File: src/rtl/alu_bus_sequencer.sv
// Command sequencer for the 4-register / ALU datapath: steps the shared 4-bit bus
// through operand reads, execute and write-back, one command at a time.
module alu_bus_sequencer (
   input  logic       clk,
   input  logic       rst,
   input  logic       start,
   input  logic       cmd_imm,
   input  logic [1:0] cmd_op,
   input  logic [1:0] cmd_a,
   input  logic [1:0] cmd_b,
   input  logic [1:0] cmd_d,
   output logic       busy,
   output logic       done,
   output logic [3:0] reg_oe,
   output logic [3:0] reg_wr,
   output logic       lat_l,
   output logic       lat_r,
   output logic [1:0] alu_op,
   output logic       alu_oe,
   output logic       imm_oe,
   output logic [7:0] cmd_count
);

   typedef enum logic [2:0] {IDLE, RD_A, RD_B, WB, IMM, DONE} state_t;

   state_t     state, state_nx;
   logic [1:0] op_q, a_q, b_q, d_q;

   always_ff @(posedge clk or negedge rst) begin
      if (!rst) begin
         state     <= IDLE;
         op_q      <= '0;
         a_q       <= '0;
         b_q       <= '0;
         d_q       <= '0;
         cmd_count <= '0;
      end else begin
         state <= state_nx;
         if (state == IDLE && start) begin
            op_q <= cmd_op;
            a_q  <= cmd_a;
            b_q  <= cmd_b;
            d_q  <= cmd_d;
         end
         if (state == DONE) cmd_count <= cmd_count + 8'd1;
      end
   end

   // Outputs decode only state and captured fields, so each state owns the bus alone.
   always_comb begin
      state_nx = state;
      busy     = 1'b0;
      done     = 1'b0;
      reg_oe   = '0;
      reg_wr   = '0;
      lat_l    = 1'b0;
      lat_r    = 1'b0;
      alu_op   = '0;
      alu_oe   = 1'b0;
      imm_oe   = 1'b0;
      case (state)
         IDLE: if (start) state_nx = cmd_imm ? IMM : RD_A;
         RD_A: begin
            busy        = 1'b1;
            reg_oe[a_q] = 1'b1;
            lat_l       = 1'b1;
            alu_op      = op_q;
            state_nx    = RD_B;
         end
         RD_B: begin
            busy        = 1'b1;
            reg_oe[b_q] = 1'b1;
            lat_r       = 1'b1;
            alu_op      = op_q;
            state_nx    = WB;
         end
         WB: begin
            busy        = 1'b1;
            alu_oe      = 1'b1;
            reg_wr[d_q] = 1'b1;
            alu_op      = op_q;
            state_nx    = DONE;
         end
         IMM: begin
            busy        = 1'b1;
            imm_oe      = 1'b1;
            reg_wr[d_q] = 1'b1;
            state_nx    = DONE;
         end
         DONE: begin
            done     = 1'b1;
            state_nx = IDLE;
         end
         default: state_nx = IDLE;
      endcase
   end

endmodule
File: config.mk
export PLATFORM = ihp-sg13g2
export DESIGN_NAME = alu_bus_sequencer
export DESIGN_NICKNAME = d
export VERILOG_FILES = /design/src/rtl/alu_bus_sequencer.sv
export SDC_FILE = /design/constraint.sdc
export NUM_CORES = 1
export LEC_CHECK = 0
export ABC_AREA = 1
export ABC_CLOCK_PERIOD_IN_PS = 800
export BUFFER_PORTS_ARGS = -buffer_cell sg13g2_buf_2
export CORE_UTILIZATION = 44
export CTS_BUF_LIST = sg13g2_buf_8
export CTS_CLUSTER_SIZE = 5
export DETAILED_ROUTE_END_ITERATION = 6
export GPL_TIMING_DRIVEN = 1
export PLACE_DENSITY = 0.74
export SYNTH_ARGS = -nofsm -noshare
export SYNTH_HDL_FRONTEND = slang
export SYNTH_SLANG_ARGS = --single-unit
File: constraint.sdc
create_clock -name clk -period 0.8 [get_ports clk]
set_input_delay 0.08 -clock clk [delete_from_list [all_inputs] [get_ports clk]]
set_output_delay 0.08 -clock clk [all_outputs]
set_load 0.01 [all_outputs]
==> metrics.csv, run 1 <==
metric,value,unit
status,"complete, but fails checks",
violations,setup timing,
io_pins,36,
design.die.area,0.00947,sq mm
ant_nets,0,
ys_ff_latch,19,
cts-htree-levels,2,
setup_viol,27,
endpoint_kind,output port,
first_iter_violations,34,
wl,3710,um
fmax,1030,MHz
fin_util,68.6,%
use_metal2,14.8,%
period_share,121,%
yosysWarnings,1,
tns,-3.08,ns
syn_inst,105,
cts_inserted_buffers,5,
slew_violations,0,
total_power,4.33,mW
clockBufferDepth,2,
drive_gt1_share,44.6,%
grt_antenna_before_repair,0,
synth_common_cells,"dfrbpq_1, inv_1, nor2_1",
worstSetupStartpointType,flip-flop,
synth_most_common_cell,dfrbpq_1,
synth_area_per_cell,16.3,sq um
yosys.area.top_type,dfrbpq_1,
dr_total_vias,959,
grt_util_metal4,0,%
initial_core_util,45.6,%
hp-class,in2reg,
cts_hold_buf,0,
cts-root-buf,buf_8,
placementRows,16,
grt_overflow,0,
track_usage,5.58,%
yosys.area.top_type_share,54.5,%
crit_top_cell,buf_2,
skew,0.00170,ns
drc_errors,0,
crit_path_max_fanout,5,
grt_pass1_wl,5550,um
ys.flop_type,dfrbpq_1,
seq_area_frac_synth,54.5,%
worstSetupPathType,reg2out,
syn-cell-area,0.00171,sq mm
port-buffer-count,35,
n_tap_cell,0,
dpl.hpwl,2820,um
pre_cts_ws,-0.0484,ns
viasPerCell,5.21,
antenna_cells,0,
cpMaxStageDelayCell,dfrbpq_2,
syn_to_final_growth,50.2,%
grt_max_degree,9,
synth_cell_type_count,19,
gp_congestion,0.565,
fanout_violations,0,
path_cells,"buf_2, nor3_2, nand3_1, o21ai_1, buf_2",
fin_cells,184,
grtUsagemetal3,8.36,%
tritoncts,built,
top_usage_layer,Metal2,
arrival,0.89,ns
fin_crit,0.971,ns
tightest_slew,0.189,ns
die_h,97.3,um
clock_latency,0.14,ns
core,0.00374,sq mm
rsz0062_at_grt,true,
wire_per_inst,20.2,um
die_x,97.3,um
setup_ws,-0.171,ns
synth_nets,117,
grt_pass1_vias,922,
num-nets-final,195,
path_clk_slew,0.03,ns
post-place-cells,163,
max_stage_delay,0.20,ns
relSlewSlack,92.5,%
clock-sinks,19,
max-cap-violations,0,
power_leakage,94.2,nW
finalHoldViolCount,0,
first_pass_iters,4,
synth_area_leaders,"dfrbpq_1, nor2_1, xnor2_1, a21oi_1, inv_1",
cp_data_required_time,0.72,ns
ir_drop,21.6,mV
powerDensity,1690,mW/mm^2
cell families (layout without fill, tap and decap cells):
logic type      after synthesis  after routing  synth area share (%)
buf+inv                      18             97                  6.48
mux                           2              2                  2.12
compound gates               16             16                  8.60
xor+xnor                      7              7                  5.94
flops                        19             19                  54.5
simple gates                 43             43                  22.4
layout make-up:
class / count / area, sq um
clock buffers: 5 / 118
clock inverters: 3 / 16.3
fillers: 185 / 1180
inverters: 17 / 99.8
multi-input cells: 68 / 729
flip-flops and latches: 19 / 936
repair buffers: 72 / 668
metal layers:
metal	wire, um	share of wire [%]	vias to the layer above
Metal1	-	-	506
Metal2	1990	54	422
Metal3	1580	42	31
Metal4	141	3.8	0
Metal5	0	0	-
path summary, 6_finish.rpt:
check                      slack [ns]  cells after the start                     start                       end
max                             -0.17                      5      state[1]$_DFFE_PN0P_                 reg_oe[0]
min                              0.11                      3                  cmd_a[0]        a_q[0]$_DFFE_PN0P_
max reg2reg                     -0.15                      8      state[2]$_DFFE_PN0P_      state[2]$_DFFE_PN0P_
min reg2reg                      0.28                      1  cmd_count[7]$_DFFE_PN0P_  cmd_count[7]$_DFFE_PN0P_
max in group asynchronous        0.45                      2                       rst  cmd_count[6]$_DFFE_PN0P_
min in group asynchronous        0.15                      1                       rst        a_q[1]$_DFFE_PN0P_
stage by stage:
stage	cell area, sq um	hold slack [ns]
finish	2570	0.110
global route	2570	0.104
CTS	2510	0.109
detailed placement	2200	0.259
global placement	2200	0.256
floorplan	1710	0.177
critical path: cells and delay by family, from the launching register on:
family	cells	cell delay, ns
flip-flops	1	0.20
buffers and inverters	2	0.19
AO/OA/AOI/OAI	1	0.07
AND/OR/NAND/NOR	2	0.30
sequential cells by signal (all words and copies together), names as in the netlist:
register,flops
cmd_count,8
state,3
a_q,2
b_q,2
d_q,2
op_q,2
what timing repair did:
item,4_1_cts,5_1_grt
hold endpoints to repair,0,0
pin swaps,6,8
endpoints found under the setup margin,22,30
setup buffers,19,5
gates resized for setup,18,12
cell usage in the layout, fill, tap and decap left out:
cell type | netlist | layout
o21ai_1 | 6 | 6
nand3_1 | 7 | 7
dfrbpq_1 | 19 | 16
nor2_1 | 13 | 6
a21oi_2 | 0 | 2
a21oi_1 | 9 | 7
a22oi_1 | 1 | 1
inv_2 | 2 | 4
nand2_2 | 3 | 6
buf_8 | 0 | 9
xnor2_1 | 6 | 6
nor3_1 | 3 | 1
xor2_1 | 1 | 1
buf_2 | 0 | 44
nor2_2 | 2 | 9
nand2b_1 | 2 | 2
nand2_1 | 8 | 5
buf_1 | 0 | 24
nor3_2 | 3 | 5
inv_1 | 15 | 16
mux2_1 | 2 | 2
dfrbpq_2 | 0 | 3
or2_1 | 2 | 2
report_power, final:
| group | internal, mW | total [mW] | switching [mW] |
|---|---|---|---|
| logic | 0.826 | 1.68 | 0.855 |
| registers | 1.79 | 1.93 | 0.148 |
| clock network | 0.471 | 0.720 | 0.249 |
(Power assumes the default switching activity.)
==> run 2: changes to the inputs <==
- ABC_CLOCK_PERIOD_IN_PS: 800 -> 1100
- PLACE_DENSITY: 0.74 -> 0.71
- clock period: 0.8 -> 1.1 ns (I/O delays scaled with it)
==> run 2 against run 1 <==
The flow now finishes without violations. First-iteration DRC count is 62% higher. Global-route usage down 0.24 points. Sequential cell count unchanged. Count of clock-buffer cells in the layout unchanged. Power is 33% lower. Non-clock buffer count is 21 lower. Critical path depth up 1. Hold slack better by 0.036 ns. Critical endpoint is now reg_oe[1].
==> metrics.csv, run 2 (same netlist as run 1, synthesis figures left out) <==
metric,value,unit,change
clockBufferDepth,2,,unchanged
fin_util,60.9,%,-7.7 points
drive_gt1_share,36.6,%,-7.9 points
drc_errors,0,,unchanged
p_int,2.07,mW,-33%
dr_wl_metal3,1450,um,-7.8%
tightest_slew,0.209,ns,+0.0203 ns
layout_common_cells,"buf_2, dfrbpq_1, inv_1, buf_1, nor2_1",,
fanout_violations,0,,unchanged
dr_total_vias,841,,-12%
clock_latency,0.14,ns,about the same
tritoncts,built,,
switchingPower,0.835,mW,-33%
metal2_length,1900,um,-4.6%
worstSetupPathType,reg2out,,
first_iter_violations,55,,+62%
track_usage,5.34,%,-0.24 points
skew,0.00261,ns,+0.000915 ns
power_frac_clock,17.8,%,+1.2 points
wl,3430,um,-7.6%
r2r_cells,6,,-2
grt_max_degree,9,,unchanged
worstSetupStartpointType,flip-flop,,
combPwrFrac,32.5,%,-6.3 points
tns,0,ns,+3.08 ns
fillers,202,,+9.2%
setup_viol,0,,-100%
initial_core_util,45.6,%,unchanged
rsz0062_at_grt,true,,
clock-sinks,19,,unchanged
crit_path_max_fanout,5,,unchanged
layout_commonest_cell,buf_2,,
die_x,97.3,um,unchanged
hold_path_depth,3,,unchanged
antenna_cells,0,,unchanged
grt_pass1_vias,820,,-11%
largest-register,cmd_count,,
gp_congestion,0.549,,-2.9%
fmax,929,MHz,
hp-class,in2reg,,
ff2ff_setup_slack,0.05,ns,+0.20 ns
min_from,cmd_op[0],,
swShare,28.7,%,-0.14 points
finalHoldViolCount,0,,unchanged
design.die.area,0.00947,sq mm,unchanged
grt_pass1_wl,5210,um,-6.2%
slew_violations,0,,unchanged
core,0.00374,sq mm,unchanged
max-cap-violations,0,,unchanged
placementRows,16,,unchanged
cts_inserted_buffers,5,,unchanged
seqPwrFrac,49.7,%,+5.1 points
whs,0.146,ns,+0.0362 ns
ir_drop,13.5,mV,-37%
relSlewSlack,91.7,%,-0.81 points
die_h,97.3,um,unchanged
cts_hold_buf,0,,unchanged
reg_top3,"cmd_count x8, state x3",,
largest_reg_flops,8,,unchanged
viasPerCell,5.22,,+0.22%
syn_to_final_growth,33.4,%,
cts-htree-levels,2,,unchanged
status,finished clean,,
path_clk_slew,0.03,ns,about the same
fin_crit,1.08,ns,
wl_metal4,73,um,-48%
period_share,97.9,%,
num-nets-final,174,,-11%
grt_antenna_before_repair,0,,unchanged
power_leakage,106,nW,+12%
io_pins,36,,unchanged
first_pass_iters,4,,unchanged
port-buffer-count,35,,unchanged
r2r_start,state[2]$_DFFE_PN0P_,,
dpl.hpwl,2610,um,-7.2%
powerDensity,1270,mW/mm^2,-25%
grt_overflow,0,,unchanged
r2r_end,b_q[0]$_DFFE_PN0P_,,
hold_end,op_q[0]$_DFFE_PN0P_,,
cp_data_required_time,0.99,ns,+0.27 ns
wire_per_inst,21.3,um,+5.6%
cts-root-buf,buf_8,,
pre_cts_ws,0.111,ns,+0.159 ns
endpoint_kind,output port,,
n_tap_cell,0,,unchanged
setup_ws,0.0230,ns,+0.194 ns
total_power,2.90,mW,-33%
arrival,0.97,ns,+0.08 ns
ant_nets,0,,unchanged
-- run 2: routing by layer --
layer / GRT usage, % / up-vias / share of wire [%]
Metal1: - / 464 / -
Metal2: 13.8 / 357 / 55
Metal3: 8.32 / 20 / 42
Metal4: 0 / 0 / 2.1
Metal5: 0 / - / 0
-- run 2: metrics by stage --
stage / area (sq um) / instances
after floorplan: 1710 / 105
after CTS: 2170 / 149
after global routing: 2280 / 161
after global placement: 2040 / 142
after detailed placement: 2040 / 142
final: 2280 / 161
-- run 2: worst max-delay path, stage by stage (launching register included) --
cell      delay, ns
dfrbpq_2       0.20
buf_1          0.08
buf_1          0.08
nor3_2         0.17
nand2_2        0.09
o21ai_1        0.10
buf_2          0.11
-- run 2: worst max-delay path by stage --
stage / startpoint / endpoint / slack [ns] / cells past startpoint
after detailed placement: state[2]$_DFFE_PN0P_ / reg_wr[1] / 0.11 / 6
after global routing: state[0]$_DFFE_PN0P_ / reg_wr[1] / -0.06 / 5
after floorplan: state[2]$_DFFE_PN0P_ / cmd_count[6]$_DFFE_PN0P_ / 0.25 / 4
after global placement: state[1]$_DFFE_PN0P_ / b_q[0]$_DFFE_PN0P_ / 0.14 / 4
final: state[2]$_DFFE_PN0P_ / reg_oe[1] / 0.02 / 6
after CTS: state[0]$_DFFE_PN0P_ / reg_wr[1] / 0.03 / 6
-- run 2: cell type report --
| type | count | area [sq um] | share of cell area [%] |
|---|---|---|---|
| Multi-Input combinational cell | 68 | 682 | 29.9 |
| Clock inverter | 1 | 5.44 | 0.239 |
| Sequential cell | 19 | 936 | 41.1 |
| Inverter | 17 | 98.0 | 4.30 |
| Timing Repair Buffer | 51 | 441 | 19.3 |
| Clock buffer | 5 | 118 | 5.17 |
-- run 2: power by group through the flow --
stage	Clock [mW]	Sequential, mW	Combinational, mW
after floorplan	0	1.43	0.478
after global placement	0	1.44	0.793
after detailed placement	0	1.45	0.813
after CTS	0.527	1.45	0.824
after global routing	0.561	1.47	1.05
final	0.516	1.44	0.943
-- run 2: repair_timing --
item	4_1_cts	5_1_grt
pin swaps	1	5
setup buffers	1	12
resized for setup	2	7
setup endpoints to repair	2	8
==> run 3: changes to the inputs <==
--- a/config.mk
+++ b/config.mk
@@ -7,5 +7,4 @@
 export LEC_CHECK = 0
 export ABC_AREA = 1
-export ABC_CLOCK_PERIOD_IN_PS = 1100
 export BUFFER_PORTS_ARGS = -buffer_cell sg13g2_buf_2
 export CORE_UTILIZATION = 44
==> constraint.sdc (replaced) <==
create_clock -name clk -period 1.1 [get_ports clk]
set_input_delay 0 -clock clk [delete_from_list [all_inputs] [get_ports clk]]
set_output_delay 0 -clock clk [all_outputs]
set_load 0.01 [all_outputs]
==> run 3 against run 2 <==
Clock skew shrank 0.0015 ns. Sequential share of layout area grew 1.5 points. Combinational power shrank 11%. Largest cell class unchanged. Final cell count shrank 5.6%.
==> metrics.csv, run 3 (same netlist as run 1, synthesis figures left out) <==
metric,value,unit,change
fillers,223,,+10%
num-nets-final,165,,-5.2%
path_cells,"inv_1, nand2_2, o21ai_1, nand2_1, nor2_1, buf_2",,
ir_drop,8.47,mV,-37%
grt_pass1_vias,846,,+3.2%
die_x,97.3,um,unchanged
n_tap_cell,0,,unchanged
placementRows,16,,unchanged
io_pins,36,,unchanged
worstSetupStartpointType,flip-flop,,
status,finished clean,,
ff2ff_setup_slack,0.18,ns,+0.13 ns
fin_crit,1.00,ns,-0.0743 ns
reg_top3,"cmd_count x8, state x3",,
gp_congestion,0.553,,+0.77%
viasPerCell,5.23,,+0.13%
grt_antenna_before_repair,0,,unchanged
finalHoldViolCount,0,,unchanged
initial_core_util,45.6,%,unchanged
grt_overflow,0,,unchanged
final_area,0.00220,sq mm,-3.7%
antenna_cells,0,,unchanged
hp-class,in2reg,,
port-buffer-count,35,,unchanged
drc_errors,0,,unchanged
seq_area,934,sq um,-0.19%
dpl.hpwl,2700,um,+3.3%
first_iter_violations,47,,-15%
die_h,97.3,um,unchanged
cts-htree-levels,2,,unchanged
slew_violations,0,,unchanged
wire_per_inst,21.5,um,+1.0%
tritoncts,built,,
multiInputGateArea,671,sq um,-1.6%
arrival,1.00,ns,+0.03 ns
largest_reg_flops,8,,unchanged
tightest_slew,0.229,ns,+0.0205 ns
dpl_cell_area,0.00204,sq mm,unchanged
relSlewSlack,90.8,%,-0.82 points
largest-register,cmd_count,,
worstSetupPathType,reg2out,,
grt_pass1_wl,5280,um,+1.5%
rsz0062_at_grt,true,,
cts_hold_buf,0,,unchanged
max_stage_delay,0.22,ns,+0.02 ns
clock_latency,0.14,ns,about the same
cp_data_required_time,1.10,ns,+0.11 ns
period_share,91.1,%,-6.8 points
post-place-cells,142,,unchanged
fin_cells,152,,-5.6%
core,0.00374,sq mm,unchanged
fmax,997,MHz,+7.4%
path_clk_slew,0.02,ns,about the same
setup_viol,0,,unchanged
powerDensity,1280,mW/mm^2,+0.24%
ant_nets,0,,unchanged
drive_gt1_share,35.5,%,-1.1 points
layout_common_cells,"buf_2, dfrbpq_1, inv_1",,
clock-sinks,19,,unchanged
wl,3270,um,-4.6%
syn_to_final_growth,28.4,%,
cts_inserted_buffers,5,,unchanged
dr_total_vias,795,,-5.5%
cpMaxStageDelayCell,dfrbpq_2,,
track_usage,5.40,%,+0.056 points
max-cap-violations,0,,unchanged
design.die.area,0.00947,sq mm,unchanged
power_leakage,106,nW,about the same
grt_max_degree,9,,unchanged
crit_path_max_fanout,8,,+3
skew,0.00108,ns,-0.00153 ns
first_pass_iters,3,,-1
cts-root-buf,buf_8,,
endpoint_kind,output port,,
fanout_violations,0,,unchanged
layout_commonest_cell,buf_2,,
clockBufferDepth,2,,unchanged
==> run 3: final cells by class <==
cell class,count,share of cell area (%)
sequential,19,42.6
multi-input combinational,68,30.6
timing repair buffer,42,16.9
clock buffer,5,5.37
inverter,17,4.38
clock inverter,1,0.248
==> run 3: final timing paths <==
path / from / endpoint / cells past startpoint
setup reg to reg: state[2]$_DFFE_PN0P_ / b_q[0]$_DFFE_PN0P_ / 4
hold / removal: cmd_a[1] / a_q[1]$_DFFE_PN0P_ / 3
max in group asynchronous: rst / cmd_count[7]$_DFFE_PN0P_ / 2
min in group asynchronous: rst / a_q[1]$_DFFE_PN0P_ / 1
hold reg to reg: cmd_count[7]$_DFFE_PN0P_ / cmd_count[7]$_DFFE_PN0P_ / 1
setup / recovery: state[2]$_DFFE_PN0P_ / reg_wr[3] / 6
==> run 3: report_power, final <==
part	internal [mW]	switching, mW	total [mW]
clock	0.337	0.174	0.510
combinational	0.380	0.455	0.835
sequential	1.30	0.160	1.46
total	2.01	0.788	2.80
==> run 3: worst max-delay path: cells and delay by family (launching register included) <==
family	cells	cell delay, ns
AO/OA/AOI/OAI	1	0.20
flip-flops	1	0.22
AND/OR/NAND/NOR	3	0.28
buffers and inverters	2	0.16
==> run 3: timing repair <==
item                                    in CTS  in global routing
resized for setup                            0                  3
endpoints found under the setup margin       0                  5
setup buffers                                0                  4
==> run 3: through the flow <==
step / hold slack, ns / setup TNS, ns / total power [mW] / util, % / setup WS [ns]
floorplan: 0.0970 / 0 / 1.91 / - / 0.253
global placement: 0.178 / 0 / 2.24 / 54.4 / 0.174
detailed placement: 0.178 / 0 / 2.27 / 54.4 / 0.145
CTS: 0.0336 / 0 / 2.79 / 57.7 / 0.0419
global route: 0.0408 / -0.00272 / 2.96 / 58.6 / -0.00272
finish: 0.0371 / 0 / 2.80 / 58.6 / 0.0974
==> run 3: metal layers <==
metal / vias to the layer above / track usage, % / routed length, um
Metal2: 347 / 14.0 / 1830
Metal5: - / 0 / 0
Metal4: 0 / 0 / 0
Metal3: 0 / 8.32 / 1440
Metal1: 448 / - / -
